**src/rtl/pipe_pkg.sv**
```systemverilog
// Shared types and default widths for the EX/MEM handshake pipeline register.
// The payload struct packs fields MSB-first as wb, m, rd, rs2_data, alu_result, adder_sum.
package pipe_pkg;

  localparam int DATA_BITS_DEF = 32;
  localparam int RD_BITS_DEF   = 5;
  localparam int M_BITS_DEF    = 3;
  localparam int WB_BITS_DEF   = 2;

  typedef enum logic [1:0] {
    ST_EMPTY = 2'd0,
    ST_ONE   = 2'd1,
    ST_FULL  = 2'd2
  } stage_state_t;

  typedef struct packed {
    logic [WB_BITS_DEF-1:0]   wb;
    logic [M_BITS_DEF-1:0]    m;
    logic [RD_BITS_DEF-1:0]   rd;
    logic [DATA_BITS_DEF-1:0] rs2_data;
    logic [DATA_BITS_DEF-1:0] alu_result;
    logic [DATA_BITS_DEF-1:0] adder_sum;
  } ex_mem_payload_t;

  function automatic int payload_bits(input int data_bits, input int rd_bits,
                                      input int m_bits, input int wb_bits);
    return 3 * data_bits + rd_bits + m_bits + wb_bits;
  endfunction

endpackage

```
**src/rtl/pipeline_register_hs_if.sv**
```systemverilog
// Valid/ready handshake bundle carrying one EX/MEM payload.
// The producer side uses the master modport, the consumer side uses slave.
interface pipeline_register_hs_if
  import pipe_pkg::*;
#(
  parameter int DATA_BITS = DATA_BITS_DEF,
  parameter int RD_BITS   = RD_BITS_DEF,
  parameter int M_BITS    = M_BITS_DEF,
  parameter int WB_BITS   = WB_BITS_DEF
);

  logic                 valid;
  logic                 ready;
  logic [DATA_BITS-1:0] adder_sum;
  logic [DATA_BITS-1:0] alu_result;
  logic [DATA_BITS-1:0] rs2_data;
  logic [RD_BITS-1:0]   rd;
  logic [M_BITS-1:0]    m;
  logic [WB_BITS-1:0]   wb;

  modport master (
    output valid, adder_sum, alu_result, rs2_data, rd, m, wb,
    input  ready
  );

  modport slave (
    input  valid, adder_sum, alu_result, rs2_data, rd, m, wb,
    output ready
  );

endinterface

```
**src/rtl/pipe_skid_stage.sv**
```systemverilog
// One register stage with a main entry and a skid entry (EMPTY/ONE/FULL).
// Every output is a flop so stages chain without combinational paths.
module pipe_skid_stage
  import pipe_pkg::*;
#(
  parameter int WIDTH = 8
) (
  input  logic             clk,
  input  logic             n_reset,
  input  logic             flush,
  input  logic             in_valid,
  output logic             in_ready,
  input  logic [WIDTH-1:0] in_data,
  output logic             out_valid,
  input  logic             out_ready,
  output logic [WIDTH-1:0] out_data
);

  stage_state_t     state, state_nx;
  logic [WIDTH-1:0] main_q, main_nx;
  logic [WIDTH-1:0] skid_q, skid_nx;
  logic             accept, drain;

  assign accept   = in_valid & in_ready;
  assign drain    = out_valid & out_ready;
  assign out_data = main_q;

  // main_q is kept at zero whenever the stage is empty, so out_data needs no mask
  always_comb begin
    state_nx = state;
    main_nx  = main_q;
    skid_nx  = skid_q;
    if (flush) begin
      state_nx = ST_EMPTY;
      main_nx  = '0;
      skid_nx  = '0;
    end else begin
      case (state)
        ST_EMPTY: begin
          if (accept) begin
            main_nx  = in_data;
            state_nx = ST_ONE;
          end
        end
        ST_ONE: begin
          if (accept && drain) begin
            main_nx = in_data;
          end else if (accept) begin
            skid_nx  = in_data;
            state_nx = ST_FULL;
          end else if (drain) begin
            main_nx  = '0;
            state_nx = ST_EMPTY;
          end
        end
        ST_FULL: begin
          if (drain) begin
            main_nx  = skid_q;
            skid_nx  = '0;
            state_nx = ST_ONE;
          end
        end
        default: begin
          state_nx = ST_EMPTY;
          main_nx  = '0;
          skid_nx  = '0;
        end
      endcase
    end
  end

  always_ff @(posedge clk or negedge n_reset) begin
    if (!n_reset) begin
      state     <= ST_EMPTY;
      main_q    <= '0;
      skid_q    <= '0;
      in_ready  <= 1'b0;
      out_valid <= 1'b0;
    end else begin
      state     <= state_nx;
      main_q    <= main_nx;
      skid_q    <= skid_nx;
      in_ready  <= (state_nx != ST_FULL);
      out_valid <= (state_nx != ST_EMPTY);
    end
  end

endmodule

```
**src/rtl/pipeline_register_hs.sv**
```systemverilog
// EX/MEM pipeline register: DEPTH cascaded skid stages with flush and occupancy.
// Holds up to 2*DEPTH entries in strict FIFO order.
module pipeline_register_hs
  import pipe_pkg::*;
#(
  parameter int DATA_BITS = DATA_BITS_DEF,
  parameter int RD_BITS   = RD_BITS_DEF,
  parameter int M_BITS    = M_BITS_DEF,
  parameter int WB_BITS   = WB_BITS_DEF,
  parameter int DEPTH     = 1
) (
  input  logic                             clk,
  input  logic                             n_reset,
  input  logic                             flush,
  pipeline_register_hs_if.slave            pipe_in,
  pipeline_register_hs_if.master           pipe_out,
  output logic [$clog2(2*DEPTH+1)-1:0]     occupancy
);

  localparam int PW       = payload_bits(DATA_BITS, RD_BITS, M_BITS, WB_BITS);
  localparam int OCC_BITS = $clog2(2*DEPTH+1);

  logic [PW-1:0] in_data;
  logic [PW-1:0] s_data  [DEPTH];
  logic          s_valid [DEPTH];
  logic          s_ready [DEPTH];
  logic          accept, drain;

  assign in_data = {pipe_in.wb, pipe_in.m, pipe_in.rd,
                    pipe_in.rs2_data, pipe_in.alu_result, pipe_in.adder_sum};

  // Stage k consumes stage k-1's output and is drained by stage k+1's ready
  for (genvar k = 0; k < DEPTH; k++) begin : g_stage
    logic          st_in_valid;
    logic          st_out_ready;
    logic [PW-1:0] st_in_data;

    if (k == 0) begin : g_head
      assign st_in_valid = pipe_in.valid;
      assign st_in_data  = in_data;
    end else begin : g_link
      assign st_in_valid = s_valid[k-1];
      assign st_in_data  = s_data[k-1];
    end

    if (k == DEPTH - 1) begin : g_tail
      assign st_out_ready = pipe_out.ready;
    end else begin : g_next
      assign st_out_ready = s_ready[k+1];
    end

    pipe_skid_stage #(.WIDTH(PW)) u_stage (
      .clk       (clk),
      .n_reset   (n_reset),
      .flush     (flush),
      .in_valid  (st_in_valid),
      .in_ready  (s_ready[k]),
      .in_data   (st_in_data),
      .out_valid (s_valid[k]),
      .out_ready (st_out_ready),
      .out_data  (s_data[k])
    );
  end

  assign pipe_in.ready  = s_ready[0];
  assign pipe_out.valid = s_valid[DEPTH-1];
  assign {pipe_out.wb, pipe_out.m, pipe_out.rd,
          pipe_out.rs2_data, pipe_out.alu_result, pipe_out.adder_sum} = s_data[DEPTH-1];

  assign accept = pipe_in.valid & s_ready[0];
  assign drain  = s_valid[DEPTH-1] & pipe_out.ready;

  always_ff @(posedge clk or negedge n_reset) begin
    if (!n_reset) begin
      occupancy <= '0;
    end else if (flush) begin
      occupancy <= '0;
    end else begin
      occupancy <= occupancy + OCC_BITS'(accept) - OCC_BITS'(drain);
    end
  end

endmodule

```
**src/flat_wrapper.sv**
```systemverilog
// flat-port wrapper written by rule: the top's interface ports become plain ports
module pipeline_register_hs_flat import pipe_pkg::*;
#(
  parameter int DATA_BITS = DATA_BITS_DEF,
  parameter int RD_BITS   = RD_BITS_DEF,
  parameter int M_BITS    = M_BITS_DEF,
  parameter int WB_BITS   = WB_BITS_DEF,
  parameter int DEPTH     = 1
)
  (clk, n_reset, flush, occupancy, pipe_in_valid, pipe_in_adder_sum, pipe_in_alu_result, pipe_in_rs2_data, pipe_in_rd, pipe_in_m, pipe_in_wb, pipe_in_ready, pipe_out_valid, pipe_out_adder_sum, pipe_out_alu_result, pipe_out_rs2_data, pipe_out_rd, pipe_out_m, pipe_out_wb, pipe_out_ready);
  pipeline_register_hs_if #(.DATA_BITS(DATA_BITS), .RD_BITS(RD_BITS), .M_BITS(M_BITS), .WB_BITS(WB_BITS)) pipe_in_i ();
  pipeline_register_hs_if #(.DATA_BITS(DATA_BITS), .RD_BITS(RD_BITS), .M_BITS(M_BITS), .WB_BITS(WB_BITS)) pipe_out_i ();
  input  logic clk;
  input  logic n_reset;
  input  logic flush;
  output logic [$clog2(2*DEPTH+1)-1:0] occupancy;
  input wire logic [$bits(pipe_in_i.valid)-1:0] pipe_in_valid;
  input wire logic [$bits(pipe_in_i.adder_sum)-1:0] pipe_in_adder_sum;
  input wire logic [$bits(pipe_in_i.alu_result)-1:0] pipe_in_alu_result;
  input wire logic [$bits(pipe_in_i.rs2_data)-1:0] pipe_in_rs2_data;
  input wire logic [$bits(pipe_in_i.rd)-1:0] pipe_in_rd;
  input wire logic [$bits(pipe_in_i.m)-1:0] pipe_in_m;
  input wire logic [$bits(pipe_in_i.wb)-1:0] pipe_in_wb;
  output wire logic [$bits(pipe_in_i.ready)-1:0] pipe_in_ready;
  output wire logic [$bits(pipe_out_i.valid)-1:0] pipe_out_valid;
  output wire logic [$bits(pipe_out_i.adder_sum)-1:0] pipe_out_adder_sum;
  output wire logic [$bits(pipe_out_i.alu_result)-1:0] pipe_out_alu_result;
  output wire logic [$bits(pipe_out_i.rs2_data)-1:0] pipe_out_rs2_data;
  output wire logic [$bits(pipe_out_i.rd)-1:0] pipe_out_rd;
  output wire logic [$bits(pipe_out_i.m)-1:0] pipe_out_m;
  output wire logic [$bits(pipe_out_i.wb)-1:0] pipe_out_wb;
  input wire logic [$bits(pipe_out_i.ready)-1:0] pipe_out_ready;
  assign pipe_in_i.valid = pipe_in_valid;
  assign pipe_in_i.adder_sum = pipe_in_adder_sum;
  assign pipe_in_i.alu_result = pipe_in_alu_result;
  assign pipe_in_i.rs2_data = pipe_in_rs2_data;
  assign pipe_in_i.rd = pipe_in_rd;
  assign pipe_in_i.m = pipe_in_m;
  assign pipe_in_i.wb = pipe_in_wb;
  assign pipe_in_ready = pipe_in_i.ready;
  assign pipe_out_valid = pipe_out_i.valid;
  assign pipe_out_adder_sum = pipe_out_i.adder_sum;
  assign pipe_out_alu_result = pipe_out_i.alu_result;
  assign pipe_out_rs2_data = pipe_out_i.rs2_data;
  assign pipe_out_rd = pipe_out_i.rd;
  assign pipe_out_m = pipe_out_i.m;
  assign pipe_out_wb = pipe_out_i.wb;
  assign pipe_out_i.ready = pipe_out_ready;
  pipeline_register_hs #(.DATA_BITS(DATA_BITS), .RD_BITS(RD_BITS), .M_BITS(M_BITS), .WB_BITS(WB_BITS), .DEPTH(DEPTH)) u_core (.clk(clk), .n_reset(n_reset), .flush(flush), .pipe_in(pipe_in_i), .pipe_out(pipe_out_i), .occupancy(occupancy));
endmodule
```
**config.mk**
```make
export PLATFORM = asap7
export DESIGN_NAME = pipeline_register_hs_flat
export DESIGN_NICKNAME = d
export VERILOG_FILES = /design/src/rtl/pipe_pkg.sv /design/src/rtl/pipeline_register_hs_if.sv /design/src/rtl/pipe_skid_stage.sv /design/src/rtl/pipeline_register_hs.sv /design/src/flat_wrapper.sv
export SDC_FILE = /design/constraint.sdc
export NUM_CORES = 1
export LEC_CHECK = 0
export BUFFER_PORTS_ARGS = -buffer_cell BUFx2_ASAP7_75t_R
export CORE_UTILIZATION = 45
export CORNER = BC
export DETAILED_ROUTE_END_ITERATION = 6
export GPL_TIMING_DRIVEN = 0
export MAX_ROUTING_LAYER = M5
export PLACE_DENSITY_LB_ADDON = 0.25
export SKIP_LAST_GASP = 1
export SYNTH_ARGS = -nofsm -noshare
export SYNTH_HDL_FRONTEND = slang
export SYNTH_HIERARCHICAL = 1
export SYNTH_MINIMUM_KEEP_SIZE = 0
export SYNTH_SLANG_ARGS = --single-unit
```
**constraint.sdc**
```tcl
# times in ps, capacitances in fF
create_clock -name clk -period 249 [get_ports clk]
set_clock_uncertainty 20 [all_clocks]
set_input_delay 49.8 -clock clk [delete_from_list [all_inputs] [get_ports clk]]
set_output_delay 49.8 -clock clk [all_outputs]
set_load 5 [all_outputs]
```
==> metrics, run 1 <==
status finished, final reports clean; die area 429 um2; area delta synth->final 36.8%; PD cells 17,500 nW/um2; initial core utilization 46.0%; Commonest cells post-synth 218 x DFFASRHQNx1, 218 x INVx1, 169 x AO21x1; CTS tree done; First DRT Iteration DRCs 400; Slew @ Worst Pin 199 ps; # rows 68; Seq cells post-synth 218; clk root buf BUFx4; chip width 20.7 um; Setup crit start kind flop; M3 Wirelength 2000 um; largest family of logic cells by synthesized area compound AO/OA/AOI/OAI gates; ant diodes 0; leakage 104 nW; max incr delay on CP 59 ps; M4 wire len 468 um; yosys warns 34; Non-Filler Instances 1,970; DR vias 13,727; post-layout min period 242 ps; cell count after synthesis 1,071; compound-cell area share of the yosys netlist 31.2%; CP Class flop to flop; IO Port Bufs 220; post-synth top area share 52.5%; Final Hold Violating Endpoints 0; CTS buffer count 26; Avg Cell Area, Syn 0.147 um2; largest net degree at the start of global routing 87; R2R Setup Slk 7 ps; synthesized cell area 157 um2; Std-Cell Core Area 342 um2; grt ovf 0; Top delay family on crit path buffers and inverters; post-synthesis cell type count 31; sequential fraction of the synthesis area 52.5%; vias per inst 6.97; data required time of the worst path 284 ps; Skew-Pair Late Insertion Delay 72 ps; Placed Cells 1,645; GRT M2 Usage 27.7%; NumNets Final 1,927; depth of the CTS H-tree 1; Total Negative Setup Slacks 0 ps; RD Place Congestion 0.613; Die Ht 20.7 um; footprint of the multi-input gates 56.8 um2; first-pass GRT wire length 6500 um; Top Usage Layer GRT M2; Peak VDD IR 0.00473 V; grt M4 use 2.42%; IO Pins 221; DR DRC count 0; HPWL after DPL 2760 um; Crit. End Element flop; relative slew slack 37.7%; wl on M2 1510 um; register area 82.6 um2; Worst EP arrival 278 ps; Crit path top cell by count BUFx3; worst-path fanout max 10; worst hold path type input port to flop; M3 usage 23.1%; biggest area consumer among synthesized cells DFFASRHQNx1; Clock Sinks 218; Max Freq 4130 MHz; post-synthesis adder-cell area fraction 0%; XOR/XNOR Fraction of Synth Area 0%; WL per Instance 2.11 um; final WL 4150 um; first drt pass iteration count 4; max-slew violations 0; simple-gate share of the synthesized area 4.86%; antenna viol nets, final 0; top_reg_cell synth DFFASRHQNx1; period utilization 97.3%; share of cells above drive strength 1 42.3%; GRT Overall Usage 15.0%; # setup viols final 0; unrepaired setup endpoints after global routing false; Filler Cell Count 1,769; Clock Tree Buf Depth 3; worst path cell trace INVx2 -> AOI221x1 -> BUFx6f -> AO21x1 -> BUFx3 -> BUFx3 -> OAI22x1; max_cap viols 0; clock slew at reported path FFs 12 ps; Synth area leaders DFFASRHQNx1 52%, AO21x1 9.4%, OA211x2 8.1%; asr flop ratio synth 100%; Crit path buffers/inverters 4; vias in the first global route 12,588; slowest CP cell DFFASRHQNx1
## stage by stage
stage | setup slack, ps | hold WS, ps | instance area, um2 | util (%) | power, W
after floorplan | 17.1 | 12.9 | 167 | - | 0.00215
after global placement | -105 | 18.3 | 187 | 54.7 | 0.00247
after detailed placement | -29.4 | 18.4 | 188 | 54.9 | 0.00248
after CTS | 0.438 | 1.17 | 215 | 62.8 | 0.00376
after global routing | 1.90 | 0.970 | 215 | 63.0 | 0.00389
final | 6.72 | 5.57 | 215 | 63.0 | 0.00378
## placed cells by master (no fill, tap or decap), types with 45 or more instances in the layout
cell,count
INVx1,218
DFFASRHQNx1,218
AO32x1,63
OAI22x1,45
BUFx2,571
AO21x1,169
AND3x1,62
OA211x2,109
TIEHIx1,218
AOI22x1,46
## worst reg2reg max path, delay by kind of cell (launching register included)
family | cells | stage delay [ps]
buffers and inverters | 4 | 90
DFF | 1 | 59
AOI/OAI and AO/OA | 3 | 57
## final cells by class
class,count,area share [%]
flip-flops and latches,218,38.4
inverters,223,4.57
plain buffers,104,3.81
repair buffers,501,17.3
clock buffers,45,3.26
multi-input cells,524,26.4
tie cells,218,4.43
clock inverters,1,0.0338
well taps,136,1.84
## metal layers
metal	vias up	part of all wire (%)
M3	1075	48
M2	7465	36
M4	166	11
M6	0	0
M1	5021	-
M7	-	0
M5	0	4.2
## final timing paths
kind                                                     endpoint  cells past startpoint                              startpoint
setup / recovery           u_core/g_stage[0].u_stage/out_data[75]                      7      u_core/g_stage[0].u_stage/state[1]
hold / removal               u_core/g_stage[0].u_stage/skid_q[16]                      4                   pipe_in_adder_sum[16]
setup reg to reg           u_core/g_stage[0].u_stage/out_data[75]                      7      u_core/g_stage[0].u_stage/state[1]
hold reg to reg            u_core/g_stage[0].u_stage/out_data[62]                      1  u_core/g_stage[0].u_stage/out_data[62]
max in group asynchronous  u_core/g_stage[0].u_stage/out_data[67]                      5                                 n_reset
min in group asynchronous  u_core/g_stage[0].u_stage/out_data[98]                      5                                 n_reset
## cells by family after synthesis
family	count (synthesis)
AO/OA/AOI/OAI	440
buffers and inverters	327
flip-flops	218
AND/OR/NAND/NOR	84
other	2
## registers in the layout, summed over array words and instances (netlist names)
signal	count
u_core/g_stage.u_stage/state	2
u_core/g_stage.u_stage/in_ready	1
u_core/g_stage.u_stage/skid_q	106
u_core/g_stage.u_stage/out_valid	1
u_core/occupancy	2
u_core/g_stage.u_stage/out_data	106
## power by group
group / internal (W) / switching, W
clock: 0.000712 / 0.000475
sequential: 0.00112 / 0.0000790
combinational: 0.000557 / 0.000837
total: 0.00238 / 0.00139
## repair_timing
action,4_1_cts,5_1_grt
setup buffers,7,7
hold buffers,265,0
gates resized for setup,1,5
endpoints found under the setup margin,146,74
pin swaps,2,2
hold endpoints to repair,271,0
Note: power is estimated with default switching activity, not from simulation.
==> run 2: changes to the inputs <==
RECOVER_POWER = 25   (was not set)
clock period = 310 ps   (was 249 ps; I/O delays follow)
==> run 2 against run 1 <==
Sequential share of layout area up 1.8 points. Critical path depth decreased by 1. Die area is the same. Sequential power fell by 19%. Combinational power shrank 24%. Via count fell by 4.1%. Critical path type unchanged.
==> metrics, run 2 (synthesized netlist as in run 1, its figures left out) <==
status finished, final reports clean; CP Class flop to flop; CTS resizes 0 (-1); Crit. End Element flop; Setup crit start kind flop; data required time of the worst path 356 ps (+71 ps); Max Freq 3510 MHz (-15%); Std-Cell Core Area 342 um2 (unchanged); Clock Sinks 218 (unchanged); CTS tree done; clock slew at reported path FFs 12 ps (about the same); Final Hold Violating Endpoints 0 (unchanged); CTS hold repair buffers 157 (-41%); Placed Cells 1,645 (unchanged); Setup Buffers After CTS 0 (-7); clk root buf BUFx4; R2R Setup Slk 25 ps (+19 ps); area delta synth->final 30.6%; die area 429 um2 (unchanged); grt ovf 0 (unchanged); IO Port Bufs 220 (unchanged); vias in the first global route 11,867 (-5.7%); Slew @ Worst Pin 306 ps (+107 ps); CTS buffer count 26 (unchanged); Worst EP arrival 331 ps (+53 ps); NumNets Final 1,805 (-6.3%); Skew-Pair Late Insertion Delay 72 ps (about the same); worst-path fanout max 10 (unchanged); HPWL after DPL 2760 um (unchanged); # setup viols final 0 (unchanged); hold slack 5.48 ps (-0.0983 ps); Clock Tree Buf Depth 3 (unchanged); ant diodes 0 (unchanged); # rows 68 (unchanged); IO Pins 221 (unchanged); pre-CTS setup slack 19.4 ps (+48.8 ps); DR vias 13,170 (-4.1%); leakage 96.9 nW (-6.6%); relative slew slack 4.24% (-33 points); reg-to-reg startpoint u_core/g_stage[0].u_stage/state[1]; largest net degree at the start of global routing 87 (unchanged); max-slew violations 0 (unchanged); Peak VDD IR 0.00373 V (-21%); Non-Filler Instances 1,848 (-6.2%); chip width 20.7 um (unchanged); final setup margin 25.3 ps (+18.6 ps); unrepaired setup endpoints after global routing false; worst hold path type input port to flop; most common cell after layout, fill and taps aside BUFx2; commonest cells after routing, fill and taps aside 470 x BUFx2, 218 x INVx1, 218 x DFFASRHQNx1, 218 x TIEHIx1, 169 x AO21x1; initial core utilization 46.0% (unchanged); first-pass GRT wire length 6210 um (-4.4%); period utilization 91.8% (-5.5 points); RD Place Congestion 0.613 (unchanged); depth of the CTS H-tree 1 (unchanged); placed cell areas 188 um2 (unchanged); Die Ht 20.7 um (unchanged); max_cap viols 0 (unchanged); share of cells above drive strength 1 38.1% (-4.2 points); cell area after layout 206 um2 (-4.5%); reg2reg end u_core/g_stage[0].u_stage/out_data[48]; WL per Instance 2.16 um (+2.4%); DR DRC count 0 (unchanged); antenna viol nets, final 0 (unchanged); first drt pass iteration count 4 (unchanged); Worst Setup SP u_core/g_stage[0].u_stage/state[1]; worst r2r path cells 6 (-1); PD cells 14,500 nW/um2 (-17%); Filler Cell Count 1,821 (+2.9%); Critical Path Sink u_core/g_stage[0].u_stage/out_data[48]; First DRT Iteration DRCs 469 (+17%); post-layout min period 285 ps (+42.4 ps); final WL 3990 um (-4.0%); GRT Overall Usage 14.4% (-0.61 points); vias per inst 7.13 (+2.3%)
run 2: routing by layer:
metal | vias to the layer above | track usage (%) | routed length (um)
M1 | 4777 | - | -
M3 | 1046 | 22.0 | 1910
M6 | 0 | - | 0
M2 | 7185 | 27.1 | 1480
M5 | 0 | 2.74 | 154
M7 | - | - | 0
M4 | 162 | 2.24 | 435
run 2: final cells by class:
cell class                      instances  area (um2)  share of cell area (%)
Inverter                              223        9.84                    4.79
Timing Repair Buffer                  379        27.6                    13.4
Multi-Input combinational cell        524        56.8                    27.6
Clock buffer                           45        7.01                    3.41
Tap cell                              136        3.97                    1.93
Sequential cell                       218        82.6                    40.2
Tie cell                              218        9.54                    4.64
Buffer                                104        8.12                    3.95
Clock inverter                          1      0.0729                  0.0355
run 2: per-stage QoR:
step,power (W),setup TNS [ps],util (%)
final,0.00297,0,60.1
after CTS,0.00298,0,60.3
after detailed placement,0.00199,0,54.9
after floorplan,0.00173,0,-
after global routing,0.00306,0,60.1
after global placement,0.00198,-9303,54.7
run 2: report_power, final:
part	internal, W	switching (W)
Sequential	0.000896	0.0000638
Clock	0.000572	0.000381
Combinational	0.000403	0.000658
run 2: worst max-delay path: stages (launching register included):
cell	delay [ps]
DFFASRHQNx1	59
INVx2	19
AOI221x1	61
NAND2x2	42
BUFx3	30
BUFx4f	25
OAI22x1	13
run 2: how the worst min path moves through the flow:
stage / startpoint / endpoint / slack [ps] / cells past startpoint
after CTS: pipe_out_ready / u_core/occupancy[0] / 2 / 4
final: pipe_out_ready / u_core/occupancy[0] / 5 / 4
after detailed placement: u_core/g_stage[0].u_stage/out_data[56] / u_core/g_stage[0].u_stage/out_data[56] / 18 / 1
after global routing: pipe_out_ready / u_core/occupancy[0] / 1 / 4
after global placement: u_core/g_stage[0].u_stage/out_data[48] / u_core/g_stage[0].u_stage/out_data[48] / 18 / 1
after floorplan: u_core/g_stage[0].u_stage/out_data[43] / u_core/g_stage[0].u_stage/out_data[43] / 17 / 1
==> run 3: changes to the inputs <==
SETUP_SLACK_MARGIN = 30.0   (was not set)
clock period = 290 ps   (was 310 ps; I/O delays follow)
==> run 3 against run 2 <==
Global-route usage decreased by 0.057 points. Routed wire length shrank 0.28%. Sequential power rose by 7%. Critical path type unchanged. Critical endpoint unchanged. Largest cell class unchanged. Die area is the same. Largest power group unchanged.
==> metrics, run 3 (synthesized netlist as in run 1, its figures left out) <==
area delta synth->final 31.2%; first-pass GRT wire length 6200 um (-0.19%); hold slack 4.86 ps (-0.616 ps); Hold Crit Start pipe_in_rs2_data[0]; final core occ 60.4% (+0.28 points); P_sw 0.00118 W (+6.9%); post-layout min period 256 ps (-28.3 ps); Skew-Pair Late Insertion Delay 72 ps (about the same); DR vias 13,175 (+0.038%); commonest cells after routing, fill and taps aside 473 x BUFx2, 218 x INVx1, 218 x DFFASRHQNx1, 218 x TIEHIx1, 169 x AO21x1; max-slew violations 0 (unchanged); IO Port Bufs 220 (unchanged); initial core utilization 46.0% (unchanged); Crit. End Element flop; Max Freq 3900 MHz (+11%); vias per inst 7.09 (-0.55%); largest net degree at the start of global routing 87 (unchanged); depth of the CTS H-tree 1 (unchanged); CP Class flop to flop; First DRT Iteration DRCs 409 (-13%); status finished, final reports clean; IO Pins 221 (unchanged); unrepaired setup endpoints after global routing false; worst hold path type input port to flop; most common cell after layout, fill and taps aside BUFx2; Total Negative Setup Slacks 0 ps (unchanged); Clock Sinks 218 (unchanged); chip width 20.7 um (unchanged); die area 429 um2 (unchanged); reg-to-reg startpoint u_core/g_stage[0].u_stage/out_valid; max_cap viols 0 (unchanged); # rows 68 (unchanged); Filler Cell Count 1,833 (+0.66%); Comb power frac 35.9% (+0.2 points); first drt pass iteration count 4 (unchanged); WL per Instance 2.14 um (-0.87%); footprint of the multi-input gates 56.8 um2 (unchanged); relative slew slack 1.50% (-2.7 points); worst-path fanout max 10 (unchanged); ant diodes 0 (unchanged); clock network fraction of design power 31.9% (about the same); RD Place Congestion 0.613 (unchanged); leakage 97.6 nW (+0.74%); Worst EP arrival 294 ps (-37 ps); Worst Setup SP u_core/g_stage[0].u_stage/out_valid; PD cells 15,400 nW/um2 (+6.7%); total power 0.00319 W (+7.2%); Switching Fraction 37.0% (-0.094 points); NumNets Final 1,816 (+0.61%); # setup viols final 0 (unchanged); clk root buf BUFx4; share of cells above drive strength 1 38.5% (+0.39 points); clock slew at reported path FFs 12 ps (about the same); Clock Tree Buf Depth 3 (unchanged); period utilization 88.4% (-3.4 points); antenna viol nets, final 0 (unchanged); DR DRC count 0 (unchanged); Int Pwr 0.00201 W (+7.3%); R2R Setup Slk 34 ps (+8 ps); Setup crit start kind flop; Die Ht 20.7 um (unchanged); Peak VDD IR 0.00401 V (+7.7%); Slew @ Worst Pin 315 ps (+8.76 ps); HPWL after DPL 2760 um (unchanged); Critical Path Sink u_core/g_stage[0].u_stage/out_data[48]; Std-Cell Core Area 342 um2 (unchanged); Sequential Power Share 32.2% (about the same); CTS tree done; worst r2r path cells 6 (unchanged); register area 82.6 um2 (unchanged); vias in the first global route 11,884 (+0.14%); CTS buffer count 26 (unchanged); GRT Overall Usage 14.3% (-0.057 points); pre-CTS setup slack 3.37 ps (-16.0 ps); data required time of the worst path 327 ps (-29 ps); reg2reg end u_core/g_stage[0].u_stage/out_data[48]; final setup margin 33.6 ps (+8.34 ps); Final Hold Violating Endpoints 0 (unchanged); final WL 3980 um (-0.28%); grt ovf 0 (unchanged)
run 3: cell types whose count changed in the layout (fill, tap and decap cells not counted):
cell,change
BUFx4,+1
BUFx2,+3
BUFx4f,+1
BUFx3,+6
run 3: how the worst min path moves through the flow:
stage / to / slack, ps / depth (start not counted)
4_1_cts: u_core/g_stage[0].u_stage/out_data[60] / 0.3 / 5
3_5_place_dp: u_core/g_stage[0].u_stage/out_data[56] / 18 / 1
2_1_floorplan: u_core/g_stage[0].u_stage/out_data[43] / 17 / 1
5_1_grt: u_core/g_stage[0].u_stage/out_data[55] / 0.4 / 5
3_3_place_gp: u_core/g_stage[0].u_stage/out_data[48] / 18 / 1
6_report: u_core/g_stage[0].u_stage/out_data[64] / 5 / 5
run 3: layer usage:
layer / routed length, um / global-route usage (%)
M7: 0 / -
M6: 0 / -
M4: 434 / 2.26
M5: 154 / 2.74
M2: 1480 / 26.9
M3: 1910 / 21.9
run 3: area by class of cell:
class                   instances  share of cell area, %
tie cells                     218                   4.62
clock inverters                 1                 0.0353
clock buffers                  45                   3.39
plain buffers                 104                   3.95
multi-input cells             524                   27.5
well taps                     136                   1.92
repair buffers                390                   13.8
flip-flops and latches        218                   40.0
inverters                     223                   4.76
run 3: metrics by stage:
stage | cells | area [um2]
after floorplan | 1287 | 167
after global placement | 1643 | 187
after detailed placement | 1645 | 188
after CTS | 1850 | 206
after global routing | 1859 | 207
final | 1859 | 207
run 3: timing repair:
item / 4_1_cts / 5_1_grt
endpoints found under the setup margin: 105 / 65
pin swaps: 1 / 1
endpoints found under the hold margin: 194 / 5
setup buffers: 2 / 4
gates resized for setup: 0 / 2
hold buffers: 157 / 5
run 3: worst max-delay path: stages, from the launching register on:
cell         delay, ps
DFFASRHQNx1         52
OR4x1               37
AOI21x1             29
BUFx2               33
BUFx2               34
AOI22x1             14
OAI22x1             15
run 3: power groups by stage:
stage | registers (W) | clock network (W) | logic (W)
global route | 0.00103 | 0.00106 | 0.00119
CTS | 0.00103 | 0.00102 | 0.00114
global placement | 0.00105 | 0 | 0.00107
finish | 0.00103 | 0.00102 | 0.00114
floorplan | 0.00103 | 0 | 0.000812
detailed placement | 0.00104 | 0 | 0.00108
